[src/rtl/seq_mag_compare.sv]
// seq_mag_compare: multi-cycle magnitude comparator, SLICE bits per clock,
// MSB slice first with early termination. Supports unsigned or two's-complement
// operands and a cascade input from a less-significant stage.
//
// Ports:
//   clk                  clock, rising edge
//   rst                  synchronous active-high reset
//   start                request a comparison (accepted only when idle)
//   a, b                 operands, WIDTH bits, sampled on accepted start
//   signed_mode          1 = two's-complement compare, 0 = unsigned
//   i_agb, i_alb, i_aeb  cascade inputs, used when all slices are equal
//   busy                 high while a comparison is in flight or completing
//   done                 one-cycle pulse, result flags valid
//   agb, alb, aeb        registered result flags, held until the next result
module seq_mag_compare #(
  parameter int unsigned WIDTH = 16,
  parameter int unsigned SLICE = 4
) (
  input  logic             clk,
  input  logic             rst,
  input  logic             start,
  input  logic [WIDTH-1:0] a,
  input  logic [WIDTH-1:0] b,
  input  logic             signed_mode,
  input  logic             i_agb,
  input  logic             i_alb,
  input  logic             i_aeb,
  output logic             busy,
  output logic             done,
  output logic             agb,
  output logic             alb,
  output logic             aeb
);

  localparam int unsigned NSLICE = WIDTH / SLICE;
  localparam int unsigned IDX_W  = (NSLICE > 1) ? $clog2(NSLICE) : 1;
  localparam logic [IDX_W-1:0] IDX_TOP = IDX_W'(NSLICE - 1);

  // Reject operand widths that do not split into whole slices.
  generate
    if ((WIDTH % SLICE) != 0) begin : g_bad_slice
      $error("seq_mag_compare: WIDTH must be a multiple of SLICE");
    end
  endgenerate

  typedef enum logic [1:0] {
    IDLE = 2'd0,
    RUN  = 2'd1,
    DONE = 2'd2
  } state_e;

  state_e           state_q, state_d;
  logic [IDX_W-1:0] idx_q, idx_d;
  logic [WIDTH-1:0] a_q, a_d, b_q, b_d;
  logic             sm_q, sm_d;
  logic [2:0]       cas_q, cas_d;     // {agb, alb, aeb}
  logic [2:0]       flags_q, flags_d; // {agb, alb, aeb}
  logic             busy_q, busy_d;
  logic             done_q, done_d;

  logic [SLICE-1:0] sa_c, sb_c;

  // Cascade resolution when every slice compared equal, highest priority first.
  function automatic logic [2:0] resolve(input logic [2:0] c);
    if (c[0])                 return 3'b001;
    else if (c[2] && !c[1])   return 3'b100;
    else if (!c[2] && c[1])   return 3'b010;
    else if (c[2] && c[1])    return 3'b000;
    else                      return 3'b110;
  endfunction

  // Current slice; the top slice's MSB is flipped so signed order maps to unsigned.
  always_comb begin
    sa_c = a_q[idx_q*SLICE +: SLICE];
    sb_c = b_q[idx_q*SLICE +: SLICE];
    if (sm_q && (idx_q == IDX_TOP)) begin
      sa_c[SLICE-1] = ~sa_c[SLICE-1];
      sb_c[SLICE-1] = ~sb_c[SLICE-1];
    end
  end

  // Next-state and datapath updates.
  always_comb begin
    state_d = state_q;
    idx_d   = idx_q;
    a_d     = a_q;
    b_d     = b_q;
    sm_d    = sm_q;
    cas_d   = cas_q;
    flags_d = flags_q;
    unique case (state_q)
      IDLE: begin
        if (start) begin
          a_d     = a;
          b_d     = b;
          sm_d    = signed_mode;
          cas_d   = {i_agb, i_alb, i_aeb};
          idx_d   = IDX_TOP;
          state_d = RUN;
        end
      end
      RUN: begin
        if (sa_c > sb_c) begin
          flags_d = 3'b100;
          state_d = DONE;
        end else if (sa_c < sb_c) begin
          flags_d = 3'b010;
          state_d = DONE;
        end else if (idx_q != '0) begin
          idx_d = idx_q - IDX_W'(1);
        end else begin
          flags_d = resolve(cas_q);
          state_d = DONE;
        end
      end
      DONE: begin
        state_d = IDLE;
      end
      default: begin
        state_d = IDLE;
      end
    endcase
    busy_d = (state_d != IDLE);
    done_d = (state_d == DONE);
  end

  // State and output registers.
  always_ff @(posedge clk) begin
    if (rst) begin
      state_q <= IDLE;
      idx_q   <= '0;
      a_q     <= '0;
      b_q     <= '0;
      sm_q    <= 1'b0;
      cas_q   <= '0;
      flags_q <= '0;
      busy_q  <= 1'b0;
      done_q  <= 1'b0;
    end else begin
      state_q <= state_d;
      idx_q   <= idx_d;
      a_q     <= a_d;
      b_q     <= b_d;
      sm_q    <= sm_d;
      cas_q   <= cas_d;
      flags_q <= flags_d;
      busy_q  <= busy_d;
      done_q  <= done_d;
    end
  end

  assign busy = busy_q;
  assign done = done_q;
  assign agb  = flags_q[2];
  assign alb  = flags_q[1];
  assign aeb  = flags_q[0];

endmodule

[config.mk]
export PLATFORM = asap7
export DESIGN_NAME = seq_mag_compare
export DESIGN_NICKNAME = d
export VERILOG_FILES = /design/src/rtl/seq_mag_compare.sv
export SDC_FILE = /design/constraint.sdc
export NUM_CORES = 1
export LEC_CHECK = 0
export ABC_AREA = 1
export CAP_MARGIN = 10
export CORE_ASPECT_RATIO = 1.5
export CORE_MARGIN = 1
export CORE_UTILIZATION = 30
export CORNER = TC
export CTS_BUF_LIST = BUFx8_ASAP7_75t_R
export DETAILED_ROUTE_END_ITERATION = 6
export DONT_BUFFER_PORTS = 1
export SYNTH_ARGS = -nofsm -noshare
export SYNTH_HDL_FRONTEND = slang
export SYNTH_SLANG_ARGS = --single-unit
export TNS_END_PERCENT = 30
[constraint.sdc]
# times in ps, capacitances in fF
create_clock -name clk -period 327 [get_ports clk]
set_input_delay 65.4 -clock clk [delete_from_list [all_inputs] [get_ports clk]]
set_output_delay 65.4 -clock clk [all_outputs]
set_load 5 [all_outputs]
[Word level (Yosys, flattened, before mapping)]
Cells that the tools add are included.
Widths: inputs -> output; s select.
Storage, ports and cells
  register bits after elaboration: 45
  bits of input ports: 39
  output and inout port bits: 5
Cells by class
  add/sub/neg operators: 1
  order comparisons: 2
  eq/ne operators: 8
  shifts and indexed selects: 2
  multiplexer cells: 19
  bitwise operators: 2
  reduce and logical (&&, ||, !) cells: 13
Operator list (count)
  $shiftx 16x5->4: 2
  $mux 3: 7
  $mux 2: 8
  $ne 2x2->1 const B: 4
  $pmux 2 s2: 2
  $reduce_bool 2->1: 3
  $reduce_and 5->1: 1
  $eq 2x2->1 const B: 2
  $gt 4x4->1: 1
  $logic_and 1x1->1: 4
  $lt 4x4->1: 1
  $reduce_and 2->1: 2
  $ne 3x3->1 const B: 1
  $eq 2x1->1 const B: 1
  $logic_not 1->1: 2
  $logic_not 2->1: 1
  $mux 1: 2
  $not 1->1: 2
  $sub 2x1->2 const B: 1

[Longest topological paths before layout]
Gate-level depths: netlist (run 1).
  depth in word-level cells: 8
  depth in mapped cells: 13
  gate-level depth less buffers: 12

[Worst setup path after synthesis (run 1)]
OpenSTA, ideal clock, no wires.
  path type: register to register
  start: reg idx_q[0]
  end: reg flags_q[1]
  data arrival time: 290.7 ps
  data required time: 305.8 ps
  setup slack: 15.1 ps
  stages on the path, launching flop included: 11
  period minus slack after synthesis: 311.9 ps
  cells stage by stage: DFFHQNx1 -> BUFx8 -> AOI21x1 -> NAND2x2 -> OAI21x1 -> XNOR2x1 -> NAND2x2 -> NOR2x2 -> AOI21x1 -> OAI21x1 -> AOI21x1
Between the ends
  longest elaborated chain between the ends: 6
  elaborated cells between the ends (all ways): 15
  those cells by class: order compare (2); eq/ne (2); shift (2); mux (4); bitwise (2); reduce/logical (3)
RTL lines
  from (decl): RTL line 53  | logic [IDX_W-1:0] idx_q, idx_d;
  from (signal assigned): RTL line 141  | idx_q <= idx_d;
  $shiftx 16x5->4, or another cell as far along: RTL line 74  | sa_c = a_q[idx_q*SLICE +: SLICE];
  $not 1->1, or another cell as far along: RTL line 77  | sa_c[SLICE-1] = ~sa_c[SLICE-1];
  $mux 1: RTL line 76  | if (sm_q && (idx_q == IDX_TOP)) begin
  $gt 4x4->1 / $lt 4x4->1 (equally long branches): RTL line 103, 106
  $ne 3x3->1 (no line) / $mux 3 (equally long branches)
  $reduce_and 2->1 (no line) / $mux 3 (equally long branches)
  to (signal assigned): RTL line 146  | flags_q <= flags_d;
  to (decl): RTL line 57  | logic [2:0] flags_q, flags_d;
Several ways; a longest one is shown, not always the timed one.
A chain may end at the register's enable or synchronous reset.

[Final worst setup path (run 1)]
  start: reg idx_q[0]
  end: reg flags_q[0]
Same word-level chain as after synthesis.

==> results of run 1 <==
[area by class of cell]
type | instances | area [um2]
inverters | 21 | 1.02
flip-flops and latches | 44 | 12.8
multi-input cells | 181 | 19.5
fillers | 556 | 75.3
clock buffers | 5 | 0.875
repair buffers | 13 | 1.63
clock inverters | 2 | 0.102
well taps | 96 | 2.80
[worst paths after layout]
path | start | to | cells after the start
setup reg to reg | idx_q[0]$_SDFFE_PP0P_ | flags_q[0]$_SDFFE_PP0P_ | 10
hold reg to reg | cas_q[0]$_SDFFE_PP0P_ | flags_q[1]$_SDFFE_PP0P_ | 2
setup / recovery | idx_q[0]$_SDFFE_PP0P_ | flags_q[0]$_SDFFE_PP0P_ | 10
hold / removal | rst | flags_q[2]$_SDFFE_PP0P_ | 1
[layout by cell type (no fill, tap or decap)]
master / synthesis / layout
XOR2x2: 5 / 5
AO21x1: 5 / 5
NOR2x1: 20 / 20
DFFHQNx1: 44 / 43
OR3x1: 1 / 1
NAND2x2: 10 / 10
BUFx3: 1 / 4
NAND3x1: 2 / 2
OA211x2: 31 / 31
BUFx10: 0 / 1
BUFx6f: 0 / 6
INVx3: 1 / 1
DFFHQNx2: 0 / 1
AND2x2: 5 / 5
INVx1: 18 / 18
XNOR2x2: 1 / 1
AND2x4: 1 / 1
INVx4: 1 / 1
NAND2x1: 52 / 52
BUFx8: 1 / 5
OAI21x1: 12 / 12
OA21x2: 10 / 10
AOI22x1: 1 / 1
AND3x1: 2 / 2
XNOR2x1: 4 / 4
AOI21x1: 16 / 16
NOR2x2: 3 / 3
BUFx4: 0 / 2
INVx2: 1 / 3
[power by group]
| group | internal [mW] | switching [mW] |
|---|---|---|
| sequential | 0.186 | 0.0150 |
| combinational | 0.0969 | 0.131 |
| clock | 0.0536 | 0.0526 |
| total | 0.337 | 0.198 |
[cells by family (layout without fill, tap and decap cells)]
| logic type | after synthesis | count (layout) |
|---|---|---|
| xor gates and xnor gates | 10 | 10 |
| DFF | 44 | 44 |
| AOI/OAI and AO/OA | 75 | 75 |
| buffers and inverters | 39 | 41 |
| and+or+nand+nor | 96 | 96 |
[through the flow]
step,util,total power [mW],setup TNS (ps),hold slack [ps]
6_report,0.340,0.535,0,7.69
5_1_grt,0.340,0.554,-2.70,6.15
4_1_cts,0.333,0.528,0,6.19
3_5_place_dp,0.324,0.424,0,60.9
3_3_place_gp,0.324,0.422,0,60.9
2_1_floorplan,-,0.415,0,71.1
[what timing repair did]
action                     in CTS  in global routing
setup endpoints to repair       0                  3
setup buffers                   0                  5
resized for setup               0                  2
[routing by layer]
layer,track usage,up-vias,wire length (um)
M7,0,-,0
M6,0,0,0
M5,0.0278,0,45
M4,0.0126,33,34
M3,0.0998,79,336
M2,0.0902,1130,218
M1,-,862,-
[critical path, stage by stage (launching register included)]
cell and delay (ps):
DFFHQNx2 75, BUFx4 47, AO21x1 28, OAI21x1 28, XNOR2x1 34, NAND2x2 13, NOR2x2 13, AOI21x1 29
INVx3 16, NAND2x1 11, AOI21x1 13
[registers in the layout, summed over array words and instances (netlist names)]
signal and count:
busy 1, b_q 16, state_q 2, cas_q 3, a_q 16, flags_q 3, idx_q 2, sm_q 1
==> results.toml, run 1 <==
[setup_path]
reg2reg_setup_slack_ps = 8
path_class = "flip-flop to flip-flop"
cp_data_required_time_ps = 365
crit_arrival_ps = 357
crit_path_end_kind = "flip-flop"
start_kind = "flip-flop"
crit_fanout = 11

[timing]
skew_ps = 2.54
max_freq_ghz = 3.13
finalCritPeriodShare = 0.976
rsz0062_at_grt = "true"
relSlewSlack = 0.747
tightest_slew_ps = 81.0
fin_crit_ps = 319
finalHoldViolCount = 0
slew_viol_final = 0
setup_viol = 0
finalWorstSetupSlack_ps = 7.78

[final_layout]
syn_to_final_growth_pct = 10.2
diodes = 0
drive_gt1_frac = 0.338
layout.cells.non_filler = 362
final_net_count = 305
final_cell_area_um2 = 38.8

[detailed_routing]
drtIter0Drc = 21
wl_um = 635
via_per_inst = 5.81
wl_per_cell_um = 1.75
first_pass_iters = 2
vias = 2104
drcViolationCount = 0
ant_nets = 0

[power]
ir_drop_mv = 2.80
power_density_nw_per_um2 = 13800
leakage_nw = 30.8

[cts]
cts_sinks = 44
cts_root_buf = "BUFx8"
cts_buffer_depth = 2
cts_inserted_buffers = 5
clk_pin_slew_ps = 17
cts_max_level = 2
hold_buffers = 0
clk_latency_ps = 48
cts_tree = "done"

[placed_design]
dp.cells = 348
place_ws_ps = 4.50
routabilityCongestion = 0.502
numPortBuffers = 0
dpl_cell_area_um2 = 37.0
dp_hpwl_um = 472

[die]
initial_core_util = 0.309
die_x_um = 10.8
die_area_um2 = 166
core_um2 = 114
core.rowCount = 48
die_y_um = 15.3
io_pins = 44

[synth]
synth_cell_types = 28
yosysSeqAreaShare = 0.365
synth_comb_area_leader = "simple AND/OR/NAND/NOR gates"
synth-async-reset-ratio = 0
synth_cells = 264
synth-xor-area-share = 0.0472
synthAdderAreaFrac = 0
ys_warn_count = 1
synth.area.top_cells = "DFFHQNx1 (36%), NAND2x1 (13%), OA211x2 (10%), AOI21x1 (5.3%), NOR2x1 (5.0%)"
avgSynthCellArea_um2 = 0.133
synth.most_common_cell = "NAND2x1"
yosysTopAreaCellShare = 0.365
synth-simple-area-share = 0.266
ys_ff_latch = 44
synth_top_cells_by_count = "NAND2x1 (52), DFFHQNx1 (44), OA211x2 (31)"
syn-num-nets = 303
synth_ff_type = "DFFHQNx1"
synth-compound-area-share = 0.241
synth_area_um2 = 35.2
synth_top_area_cell = "DFFHQNx1"

[run]
maxCapViolCount = 0

[global_routing]
track_usage = 0.0473
grt_max_degree = 29
grt_pass1_wl_um = 988
grt_pass1_vias = 1995
overflow = 0

[hold_path]
holdCritPathClass = "primary input to flip-flop"

[outcome]
status = "complete, no violations"
Power figures use the tool's default switching activity.
==> inputs of run 2 (changes only) <==
- CORE_ASPECT_RATIO: 1.5 -> 1.4
==> run 2 against run 1 <==
Compared with the run above: first-iteration DRC count rose by 81%; via count down 0.67%; largest cell class unchanged; sequential power hardly changed; register-to-register slack improved by 6 ps; critical path type unchanged; hold slack got worse by 0.090 ps.
==> results.toml, run 2 (synthesis gave the netlist of run 1 again) <==
[setup_path]
start_kind = "flip-flop"
critPathLaunch = "idx_q[0]$_SDFFE_PP0P_"
crit_fanout = 8
reg2reg_depth = 11
crit_path_end_kind = "flip-flop"
crit_arrival_ps = 357
cp_data_required_time_ps = 371
cp_num_cells = 11
r2r_start = "idx_q[0]$_SDFFE_PP0P_"
slowest_stage = "DFFHQNx1"
max_stage_delay_ps = 71
r2r-end = "idx_q[0]$_SDFFE_PP0P_"
worst-path-buf-inv = 2
crit_path_end = "idx_q[0]$_SDFFE_PP0P_"
reg2reg_setup_slack_ps = 13
path_class = "flip-flop to flip-flop"
path_cells = "INVx4, BUFx6f, NAND2x2, NAND2x1, OAI21x1, XOR2x2, NOR2x2, NAND2x2, OAI21x1, NAND2x1, AOI22x1"
cp_top_family = "simple AND/OR/NAND/NOR gates"

[final_layout]
diodes = 0
syn_to_final_growth_pct = 10.6
final_net_count = 310
most-common-layout-cells = "NAND2x1 (52), DFFHQNx1 (44), OA211x2 (31)"
layout_commonest_cell = "NAND2x1"
drive_gt1_frac = 0.353
multi_input_area_um2 = 19.5
largestRegisters = "a_q: 16 flops, b_q: 16 flops"
n_fill_cell = 557
final_util = 0.336
ff_latch_area_um2 = 12.8
final_cell_area_um2 = 38.9

[timing]
setup_viol = 0
max_freq_ghz = 3.19
finalCritPeriodShare = 0.959
skew_ps = 2.49
hold_slack_ps = 7.60
slew_viol_final = 0
finalSetupTns_ps = 0
rsz0062_at_grt = "true"
finalHoldViolCount = 0
relSlewSlack = 0.594
fin_crit_ps = 314
tightest_slew_ps = 130

[global_routing]
grt_pass1_wl_um = 966
overflow = 0
track_usage = 0.0478
grt_max_degree = 40
grt_pass1_vias = 1982

[die]
core_um2 = 116
die_area_um2 = 165
die_x_um = 11.2
initial_core_util = 0.304
die_y_um = 14.8
core.rowCount = 47
io_pins = 44

[placed_design]
dpl_cell_area_um2 = 36.9
dp_hpwl_um = 480
numPortBuffers = 0
routabilityCongestion = 0.512

[power]
p_clk_frac = 0.206
p_int_mw = 0.340
swShare = 0.371
p_sw_mw = 0.201
ir_drop_mv = 2.75
combPwrFrac = 0.423
leakage_nw = 30.9
power_density_nw_per_um2 = 13900
power_frac_seq = 0.371
p_total_mw = 0.541

[detailed_routing]
wl_per_cell_um = 1.67
ant_nets = 0
vias = 2090
drtIter0Drc = 38
via_per_inst = 5.71
first_pass_iters = 3
wl_um = 611
drcViolationCount = 0

[cts]
clk_latency_ps = 49
clk_pin_slew_ps = 17
cts_inserted_buffers = 5
cts_tree = "done"
cts_sinks = 44
cts_max_level = 2
cts_buffer_depth = 2
cts_root_buf = "BUFx8"
hold_buffers = 0

[outcome]
status = "complete, no violations"

[hold_path]
holdCritPathClass = "primary input to flip-flop"

[run]
maxCapViolCount = 0
## run 2: cell types whose count changed in the layout (fill, tap and decap cells not counted)
| cell | change |
|---|---|
| BUFx3 | +11 |
| BUFx6f | -4 |
| BUFx4 | -2 |
| BUFx10 | -1 |
| BUFx4f | +1 |
| DFFHQNx1 | +1 |
| DFFHQNx2 | -1 |
| INVx1 | -1 |
| INVx3 | +1 |
| INVx4 | +1 |
## run 2: timing repair
action / in CTS / in global routing
setup buffers: 0 / 10
setup endpoints to repair: 0 / 3
gates resized for setup: 0 / 1
## run 2: worst min path at each step
stage,startpoint,slack [ps],cells past startpoint,to
global route,rst,5,1,flags_q[2]$_SDFFE_PP0P_
detailed placement,rst,61,1,flags_q[2]$_SDFFE_PP0P_
floorplan,cas_q[0]$_SDFFE_PP0P_,71,2,flags_q[1]$_SDFFE_PP0P_
CTS,rst,6,1,flags_q[2]$_SDFFE_PP0P_
finish,rst,8,1,flags_q[0]$_SDFFE_PP0P_
global placement,rst,61,1,flags_q[0]$_SDFFE_PP0P_
## run 2: final cells by class
cell class | instances | share of cell area
well taps | 94 | 0.0704
repair buffers | 18 | 0.0442
clock buffers | 5 | 0.0225
multi-input cells | 181 | 0.501
clock inverters | 3 | 0.00562
inverters | 21 | 0.0262
flip-flops and latches | 44 | 0.330
## run 2: stage by stage
stage / std cells / setup WS (ps)
after global routing: 366 / -2.16
final: 366 / 13.4
after global placement: 348 / 8.62
after CTS: 356 / 6.91
after detailed placement: 348 / 5.15
after floorplan: 264 / 15.1
## run 2: power groups by stage
| stage | logic [mW] | registers (mW) | clock network (mW) |
|---|---|---|---|
| after floorplan | 0.210 | 0.204 | 0 |
| after global placement | 0.217 | 0.206 | 0 |
| after detailed placement | 0.219 | 0.206 | 0 |
| after CTS | 0.220 | 0.201 | 0.114 |
| after global routing | 0.240 | 0.202 | 0.119 |
| final | 0.229 | 0.201 | 0.111 |
## run 2: layer usage
metal  vias up  GRT usage  wire length [um]
M7           -          0                 0
M6           0          0                 0
M5           0     0.0273                45
M4          32     0.0181                39
M3          81     0.0995               312
M2        1106     0.0886               213
M1         871          -                 -
==> inputs of run 3 (changes only) <==
- BUFFER_PORTS_ARGS: default -> -buffer_cell BUFx4_ASAP7_75t_R
- DONT_BUFFER_PORTS: 1 -> default
==> run 3 against run 2 <==
Compared with the run above: non-clock buffer count rose by 35; global-route usage rose by 0.10 points; clock power grew 13%; critical endpoint unchanged; largest power group unchanged; via count up 4.0%.
==> results.toml, run 3 (synthesis gave the netlist of run 1 again) <==
[outcome]
status = "complete, no violations"

[power]
p_int_mw = 0.366
ir_drop_mv = 3.27
p_total_mw = 0.565
p_clk_frac = 0.221
p_sw_mw = 0.199
power_density_nw_per_um2 = 13100
leakage_nw = 36.4
power_frac_seq = 0.359
combPwrFrac = 0.421
swShare = 0.353

[cts]
cts_root_buf = "BUFx8"
cts_inserted_buffers = 5
cts_max_level = 2
clk_pin_slew_ps = 17
clk_latency_ps = 49
cts_buffer_depth = 2
hold_buffers = 0
cts_tree = "done"
cts_sinks = 44

[placed_design]
numPortBuffers = 43
dp_hpwl_um = 476
routabilityCongestion = 0.540

[setup_path]
start_kind = "flip-flop"
path_cells = "INVx2, NAND2x2, NAND2x1, OAI21x1, XOR2x2, NOR2x1, NAND2x2, OAI21x1, NAND2x1, AOI22x1"
reg2reg_setup_slack_ps = 11
cp_top_family = "simple AND/OR/NAND/NOR gates"
slowest_stage = "DFFHQNx2"
path_class = "flip-flop to flip-flop"
crit_arrival_ps = 359
critPathLaunch = "idx_q[0]$_SDFFE_PP0P_"
max_stage_delay_ps = 78
worst-path-buf-inv = 1
crit_path_end_kind = "flip-flop"
crit_fanout = 6
cp_data_required_time_ps = 370
r2r_start = "idx_q[0]$_SDFFE_PP0P_"

[timing]
finalCritPeriodShare = 0.967
relSlewSlack = 0.511
rsz0062_at_grt = "true"
slew_viol_final = 0
finalSetupTns_ps = 0
skew_ps = 2.71
finalHoldViolCount = 0
fin_crit_ps = 316
max_freq_ghz = 3.16
setup_viol = 0
tightest_slew_ps = 156

[detailed_routing]
via_per_inst = 5.42
drcViolationCount = 0
drtIter0Drc = 26
first_pass_iters = 2
ant_nets = 0
vias = 2174
wl_um = 608
wl_per_cell_um = 1.52

[die]
die_y_um = 14.8
initial_core_util = 0.304
die_x_um = 11.2
die_area_um2 = 165
core.rowCount = 47
core_um2 = 116
io_pins = 44

[final_layout]
layout_commonest_cell = "NAND2x1"
diodes = 0
most-common-layout-cells = "NAND2x1 (52), BUFx4 (43), DFFHQNx1 (42)"
n_fill_cell = 579
final_net_count = 346
largestRegisters = "a_q: 16 flops, b_q: 16 flops"
syn_to_final_growth_pct = 22.4
drive_gt1_frac = 0.433

[global_routing]
grt_pass1_wl_um = 1020
track_usage = 0.0489
overflow = 0
grt_pass1_vias = 2234
grt_max_degree = 69

[run]
maxCapViolCount = 0

[hold_path]
hp-start = "rst"
holdCritPathClass = "primary input to flip-flop"
==> run 3: changes by cell type in the layout (fill, tap and decap cells not counted), sizes merged <==
| cell | change |
|---|---|
| BUF | +37 |
| INV | -2 |
==> run 3: metrics by stage <==
step | setup WS, ps | util | hold slack, ps | area, um2 | instances
after CTS | 9.59 | 0.370 | 35.8 | 42.8 | 399
final | 10.7 | 0.372 | 36.4 | 43.1 | 401
after floorplan | 15.1 | - | 71.1 | 35.2 | 264
after detailed placement | 6.79 | 0.359 | 69.3 | 41.6 | 392
after global placement | 9.65 | 0.359 | 69.2 | 41.6 | 392
after global routing | -0.219 | 0.372 | 34.8 | 43.1 | 401
==> run 3: final timing paths <==
check,end,cells after the start
worst min register to register,flags_q[1]$_SDFFE_PP0P_,3
worst min-delay path,flags_q[2]$_SDFFE_PP0P_,2
worst max register to register,idx_q[0]$_SDFFE_PP0P_,10
worst max-delay path,idx_q[0]$_SDFFE_PP0P_,10
==> run 3: worst register-to-register path, stage delays in order, from the launching register on <==
cell and delay (ps):
DFFHQNx2 78, INVx2 36, NAND2x2 15, NAND2x1 17, OAI21x1 21, XOR2x2 39, NOR2x1 18, NAND2x2 23
OAI21x1 22, NAND2x1 29, AOI22x1 14
==> run 3: layout make-up <==
class | count | area, um2 | area share
Inverter | 21 | 1.02 | 0.0237
Timing Repair inverter | 1 | 0.0583 | 0.00135
Clock buffer | 7 | 1.22 | 0.0284
Timing Repair Buffer | 53 | 5.67 | 0.132
Tap cell | 94 | 2.74 | 0.0636
Sequential cell | 44 | 12.9 | 0.298
Multi-Input combinational cell | 181 | 19.5 | 0.453
==> run 3: routing by layer <==
metal  track usage  wire length (um)  vias to the layer above
M1               -                 -                      942
M7               0                 0                        -
M2          0.0979               228                     1142
M5          0.0257                40                        0
M4          0.0154                26                       33
M6               0                 0                        0
M3          0.0993               313                       57
==> run 3: power by group through the flow <==
| stage | logic, mW | clock network, mW | registers [mW] |
|---|---|---|---|
| final | 0.238 | 0.125 | 0.203 |
| after global routing | 0.250 | 0.131 | 0.204 |
| after CTS | 0.236 | 0.127 | 0.202 |
| after detailed placement | 0.236 | 0 | 0.207 |
| after global placement | 0.234 | 0 | 0.207 |
| after floorplan | 0.210 | 0 | 0.204 |
==> run 3: repair_timing <==
action,4_1_cts,5_1_grt
setup buffers,0,1
resized for setup,0,3
endpoints found under the setup margin,0,5
hold endpoints to repair,0,0
